File: src/rtl/temp_window_counter_pkg.sv
// Shared types and default widths for the windowed temperature-oscillator counter.
package temp_pkg;

  typedef enum logic [1:0] {
    IDLE,
    ARM,
    COUNT,
    DONE
  } temp_state_t;

  localparam int TEMP_WIDTH     = 10;
  localparam int TEMP_WIN_WIDTH = 16;

endpackage

File: src/rtl/temp_window_counter_edge_sync.sv
// Brings the asynchronous oscillator into the clk domain and flags each rising edge
// as a one-cycle pulse.
module temp_edge_sync #(
  parameter int SYNC_STAGES = 2
) (
  input  logic clk,
  input  logic reset,
  input  logic osc_in,
  output logic osc_edge
);

  logic [SYNC_STAGES-1:0] sync;
  logic                   hist;

  // NOTE: sequential state always uses non-blocking assignments so every flop
  // samples the pre-edge value of its neighbour.
  always_ff @(posedge clk or negedge reset) begin
    if (!reset) begin
      sync <= '0;
      hist <= 1'b0;
    end else begin
      sync <= {sync[SYNC_STAGES-2:0], osc_in};
      hist <= sync[SYNC_STAGES-1];
    end
  end

  assign osc_edge = sync[SYNC_STAGES-1] & ~hist;

endmodule

File: src/rtl/temp_window_counter.sv
// Counts oscillator rising edges over a programmable clk window and reports a
// saturating result through a start/busy/done handshake.
module temp_window_counter
  import temp_pkg::*;
#(
  parameter int WIDTH       = TEMP_WIDTH,
  parameter int WIN_WIDTH   = TEMP_WIN_WIDTH,
  parameter int SYNC_STAGES = 2
) (
  input  logic                 clk,
  input  logic                 reset,
  input  logic                 osc_in,
  input  logic                 start,
  input  logic                 continuous,
  input  logic [WIN_WIDTH-1:0] window_len,
  output logic                 busy,
  output logic                 done,
  output logic [WIDTH-1:0]     result,
  output logic                 result_valid,
  output logic                 overflow
);

  localparam logic [WIDTH-1:0] CNT_MAX = '1;

  temp_state_t          state_q, state_d;
  logic [WIN_WIDTH-1:0] win_cnt;
  logic [WIDTH-1:0]     edge_cnt;
  logic                 sat;
  logic                 osc_edge;

  temp_edge_sync #(
    .SYNC_STAGES(SYNC_STAGES)
  ) u_edge_sync (
    .clk      (clk),
    .reset    (reset),
    .osc_in   (osc_in),
    .osc_edge (osc_edge)
  );

  always_ff @(posedge clk or negedge reset) begin
    if (!reset) state_q <= IDLE;
    else        state_q <= state_d;
  end

  // NOTE: next state defaults to the current one before the case so no path
  // leaves state_d unassigned, which would otherwise infer a latch.
  always_comb begin
    state_d = state_q;
    unique case (state_q)
      IDLE:  if (start) state_d = ARM;
      ARM:   state_d = (window_len == '0) ? DONE : COUNT;
      COUNT: if (win_cnt == WIN_WIDTH'(1)) state_d = DONE;
      DONE:  state_d = continuous ? ARM : IDLE;
      default: state_d = IDLE;
    endcase
  end

  always_comb begin
    busy = (state_q != IDLE);
    done = (state_q == DONE);
  end

  // Edges arriving during ARM are dropped because the counter is being cleared.
  always_ff @(posedge clk or negedge reset) begin
    if (!reset) begin
      win_cnt      <= '0;
      edge_cnt     <= '0;
      sat          <= 1'b0;
      result       <= '0;
      result_valid <= 1'b0;
      overflow     <= 1'b0;
    end else begin
      unique case (state_q)
        ARM: begin
          edge_cnt <= '0;
          sat      <= 1'b0;
          win_cnt  <= window_len;
        end
        COUNT: begin
          win_cnt <= win_cnt - WIN_WIDTH'(1);
          if (osc_edge && (edge_cnt != CNT_MAX)) begin
            edge_cnt <= edge_cnt + WIDTH'(1);
            if (edge_cnt == CNT_MAX - WIDTH'(1)) sat <= 1'b1;
          end
        end
        DONE: begin
          result       <= edge_cnt;
          overflow     <= sat;
          result_valid <= 1'b1;
        end
        default: ;
      endcase
    end
  end

endmodule

File: config.mk
export PLATFORM = ihp-sg13g2
export DESIGN_NAME = temp_window_counter
export DESIGN_NICKNAME = d
export VERILOG_FILES = /design/src/rtl/temp_window_counter_pkg.sv /design/src/rtl/temp_window_counter_edge_sync.sv /design/src/rtl/temp_window_counter.sv
export SDC_FILE = /design/constraint.sdc
export NUM_CORES = 1
export LEC_CHECK = 0
export BUFFER_PORTS_ARGS = -buffer_cell sg13g2_buf_2
export CORE_MARGIN = 20
export CORE_UTILIZATION = 45
export DETAILED_ROUTE_END_ITERATION = 8
export GPL_ROUTABILITY_DRIVEN = 0
export GPL_TIMING_DRIVEN = 0
export PLACE_DENSITY = 0.76
export SETUP_SLACK_MARGIN = 0.2
export SLEW_MARGIN = 20
export SYNTH_ARGS = -nofsm -noshare
export SYNTH_HDL_FRONTEND = slang
export SYNTH_SLANG_ARGS = --single-unit
File: constraint.sdc
create_clock -name clk -period 1.45 [get_ports clk]
set_input_delay 0 -clock clk [delete_from_list [all_inputs] [get_ports clk]]
set_output_delay 0 -clock clk [all_outputs]
set_load 0.1 [all_outputs]
[Word level (Yosys, flattened, before mapping)]
Index checks and enable logic that the tools add are counted.
Operators by class
  $add $sub $neg: 2
  divide/modulo/power cells: 0
  bitwise logic cells: 2
  multipliers: 0
  shift-type cells: 0
  order comparisons: 0
  equality and inequality tests: 10
  reduce and logical (&&, ||, !) cells: 8
  muxes and demuxes: 11
Operators by type and width (count)
  16-bit one-hot mux with 2 select lines: 1
  10-bit one-hot mux with 2 select lines: 1
  16-bit by 1-bit == test with 1-bit output, second input constant: 1
  16-bit logical NOT: 1
  16-bit by 1-bit subtractor with 16-bit output, second input constant: 1
  10-bit by 1-bit adder with 10-bit output, second input constant: 1
  10-bit == test, second input constant: 1
  10-bit 2-to-1 mux: 1
  10-bit inequality test, second input constant: 1
  2-bit inequality test, second input constant: 4
  2-bit one-hot mux with 4 select lines: 1
  2-bit == test, second input constant: 2
  1-bit 2-to-1 mux: 4
  2-bit 2-to-1 mux: 2
  2-bit AND reduction: 2
  2-bit nonzero test: 2
  3-bit AND reduction: 1
  2-bit by 1-bit == test with 1-bit output, second input constant: 1
  2-bit logical NOT: 1
  1-bit one-hot mux with 2 select lines: 1
  1-bit AND: 1
  1-bit logical AND: 1
  1-bit inverter: 1
Storage, ports and cells
  bits in registers: 44
  output and inout bits: 14
  input port bits: 21
  memories: 0
  word-level logic and storage cells: 42
  memory bits (read-only): 0
  bits in latches: 0
  memory bits (writable): 0

[Longest topological paths before layout]
  depth in word-level cells: 5
  depth in mapped cells: 6
  depth with buffers taken out: 4

[Hierarchy]
From an unflattened synthesis, not the netlist that was laid out.
Unflattened totals
  cell total of the unflattened synthesis: 248
  area, all modules: 4289.1 µm²
Modules (own cells, without submodules)
  temp_window_counter: times used 1, cells an instance 244, area each 4129.4 µm², seq. area each 2008.5 µm²
  temp_edge_sync: times used 1, cells an instance 4, area each 159.7 µm², seq. area each 147.0 µm²

[Worst setup path before layout]
Ideal clock, no wire load.
  path type: register to register
  start: register state_q[1]
  end: register overflow
  library setup time: 126 ps
  clock period less this slack: 1230 ps
  cell stages (with the launch flop): 5
  arrival: 1104 ps
  path buffers: 1
  path slack: 220 ps
  required time: 1324 ps
  cells stage by stage: dfrbpq_1 > buf_1 > nand2_1 > inv_1 > mux2_1
On the way
  cells in the longest elaborated chain, start to end: 1
RTL lines
  from (decl): RTL line temp_window_counter.sv:25  | temp_state_t state_q, state_d;
  from (signal assigned): RTL line temp_window_counter.sv:42  | else state_q <= state_d;
  2-bit == test
  net done: RTL line temp_window_counter.sv:17  | output logic done,
  to (signal assigned): RTL line temp_window_counter.sv:88  | overflow <= sat;
  to (decl): RTL line temp_window_counter.sv:20  | output logic overflow
The timed path passes the listed nets, and every way through them passes these cells.
A chain may end at the register's enable or synchronous reset.

[Final worst setup path]
  start: register win_cnt[5]
  end: register win_cnt[11]
On the way
  cells in the longest elaborated chain, start to end: 2
RTL lines
  from (decl): RTL line temp_window_counter.sv:26  | logic [WIN_WIDTH-1:0] win_cnt;
  from (signal assigned): RTL line temp_window_counter.sv:77  | win_cnt <= window_len;
  from (signal assigned): RTL line temp_window_counter.sv:80  | win_cnt <= win_cnt - WIN_WIDTH'(1);
  16-bit by 1-bit subtractor with 16-bit output: RTL line temp_window_counter.sv:80
  16-bit one-hot mux with 2 select lines: RTL line temp_window_counter.sv:73  | unique case (state_q)
No other way between the ends.

==> flow_metrics.py <==
metrics = {
    "grt": {
        "use_metal2": 0.165,
        "use_metal3": 0.0920,
        "grt_pass1_vias": 2060,
        "antenna_found_initial": 0,
        "grt_first_pass_wirelength_um": 12500,
        "top_usage_layer": "Metal2",
        "overflow": 0,
        "gr-usage-all-layers": 0.0620,
        "grt_max_degree": 9,
        "grt_use_metal4": 0,
    },
    "floorplanning": {
        "die_area_um2": 18400,
        "design.portCount": 35,
        "die_h_um": 136,
        "core-area_um2": 8620,
        "rows": 24,
        "die_x_um": 136,
        "start_util": 0.476,
        "n_tap_cell": 0,
    },
    "logic_synthesis": {
        "yosysTopAreaCell": "dfrbpq_1",
        "ys_seq_area_frac": 0.525,
        "synthDistinctLibCells": 27,
        "synth_cells": 238,
        "syn_nets": 259,
        "synthFlopType": "dfrbpq_1",
        "synthesis.area_um2": 4100,
        "synth_area_leaders": "dfrbpq_1 53%, mux2_1 7.5%, o21ai_1 4.4%",
        "yosys-top-cells-count": "44 x dfrbpq_1, 23 x nor2_1, 20 x o21ai_1",
        "yosys.area.top_type_share": 0.525,
        "ys_ff_latch": 44,
        "yosysWarnings": 1,
        "avgSynthCellArea_um2": 17.2,
        "synth.most_common_cell": "dfrbpq_1",
    },
    "timing": {
        "rsz0062_at_grt": "no",
        "slew_headroom": 0.864,
        "finalWorstSetupSlack_ns": 0.244,
        "skew_ns": 0.00639,
        "period_needed_ns": 1.21,
        "hold_viol_final": 0,
        "drv_fanout": 0,
        "setup_viol": 0,
        "fmaxAchievable_mhz": 829,
        "hold-worst-slack_ns": 0.00577,
        "fin_tns_setup_ns": 0,
        "min_period_over_period": 0.831,
        "slew_violations": 0,
        "worstMarginPinSlew_ns": 0.340,
    },
    "placement": {
        "hpwl_um": 5920,
        "io_buffers": 34,
        "dp_slack_ns": -0.00378,
        "place_area_um2": 4540,
    },
    "job": {
        "cap_violations": 0,
    },
    "route": {
        "viasPerCell": 6.35,
        "drc": 0,
        "drt_iter0_markers": 115,
        "vias": 2065,
        "routed_wl_um": 7980,
        "first_pass_iters": 4,
        "wl_per_cell_um": 24.6,
        "ant_nets": 0,
    },
    "run_status": {
        "outcome": "finished, final reports clean",
    },
    "finish": {
        "postLayoutCellArea_um2": 5030,
        "fin_nets": 344,
        "drive_gt1_frac": 0.185,
        "area_growth_pct": 22.5,
        "antenna_cells": 0,
    },
    "worst_setup_path": {
        "crit_path_max_fanout": 7,
        "cp-startpoint": "win_cnt[5]",
        "start_kind": "flip-flop",
        "worst_ep_arrival_time_ns": 1.32,
        "crit_path_cell_trace": "or4_1 > nor4_2 > buf_2 > buf_1 > and4_1 > nor3_1",
        "cp_slowest_stage_delay_ns": 0.28,
        "rrSetupSlack_ns": 0.24,
        "slowest_stage": "or4_1",
        "r2r_start": "win_cnt[5]",
        "reg2reg_depth": 6,
        "end_kind": "flip-flop",
        "crit_type": "reg2reg",
        "required_ns": 1.56,
        "rr_endpoint": "win_cnt[11]",
    },
    "hold_path": {
        "hold_depth": 3,
        "min_from": "window_len[8]",
        "whs_endpoint": "win_cnt[8]",
        "hold_class": "in2reg",
    },
    "cts": {
        "worstSkewPairLatency_ns": 0.23,
        "cts_sinks": 44,
        "cts_max_path_buffers": 2,
        "htreeDepth": 3,
        "clk_pin_slew_worst_paths_ns": 0.05,
        "cts_tree": "done",
        "cts_buffers": 9,
        "cts_root_buf": "buf_4",
    },
    "pwr": {
        "vdd_drop_max_mv": 4.62,
        "p_leak_nw": 254,
        "power.density_nw_per_um2": 837,
    },
}
## worst max path at each step
stage                        endpoint  slack [ns]  cells past startpoint
after floorplan              overflow        0.22                      4
after global placement    win_cnt[14]         0.1                      4
after detailed placement  win_cnt[13]      -0.004                      7
after CTS                 edge_cnt[4]        0.10                      8
after global routing       win_cnt[5]        0.19                      7
final                     win_cnt[11]        0.24                      6
## critical path: cells and delay by family (launching register included)
kind | cells | cell delay [ns]
AND/OR/NAND/NOR | 4 | 0.61
buffers and inverters | 2 | 0.26
flip-flops | 1 | 0.22
## registers in the layout, summed over array words and instances, names as in the netlist
signal and flops:
result 10, result_valid 1, edge_cnt 10, overflow 1, win_cnt 16, u_edge_sync.hist 1, state_q 2, sat 1
u_edge_sync.sync 2
## kinds of logic (layout without fill, tap and decap cells)
group,count (synthesis),after routing,share of synthesized area
flops,44,44,0.525
buf+inv,22,109,0.0340
xor+xnor,2,2,0.00707
simple gates,106,106,0.242
compound gates,47,47,0.117
mux,17,17,0.0752
## final cells by class
type	instances	area [um^2]
flip-flops and latches	44	2160
clock inverters	4	21.8
plain buffers	7	58.1
fillers	457	3590
inverters	15	81.6
repair buffers	74	738
multi-input cells	172	1840
clock buffers	9	131
## repair_timing
item / 4_1_cts / 5_1_grt
endpoints found under the setup margin: 24 / 33
pin swaps: 1 / 3
gates resized for setup: 2 / 12
hold buffers: 13 / 0
setup buffers: 6 / 4
endpoints found under the hold margin: 12 / 0
## layout by cell type, fill, tap and decap left out, drive strengths merged
master	count
buf	77
dfrbpq	44
nor2	23
o21ai	20
inv	19
nand2	19
mux2	17
a21oi	15
dlygate4sd3	13
nor4	10
and2	9
nand3	8
nand4	8
a221oi	8
nor3	7
nand2b	6
nor2b	5
a22oi	3
or4	3
nand3b	3
and4	3
xor2	2
or3	1
or2	1
a21o	1
## power by group
part,switching [mW],internal [mW]
registers,0.213,2.09
clock network,0.262,0.236
logic,0.876,0.532
total,1.35,2.86
## through the flow
stage,util,total power [mW],cells
floorplan,-,3.23,238
global route,0.583,4.42,325
finish,0.583,4.21,325
CTS,0.574,4.15,321
global placement,0.512,3.52,272
detailed placement,0.526,3.60,289
## routing by layer
layer	part of all wire	routed length, um
Metal5	0	0
Metal4	0.046	368
Metal2	0.54	4280
Metal3	0.42	3330
Power figures use the tool's default switching activity.
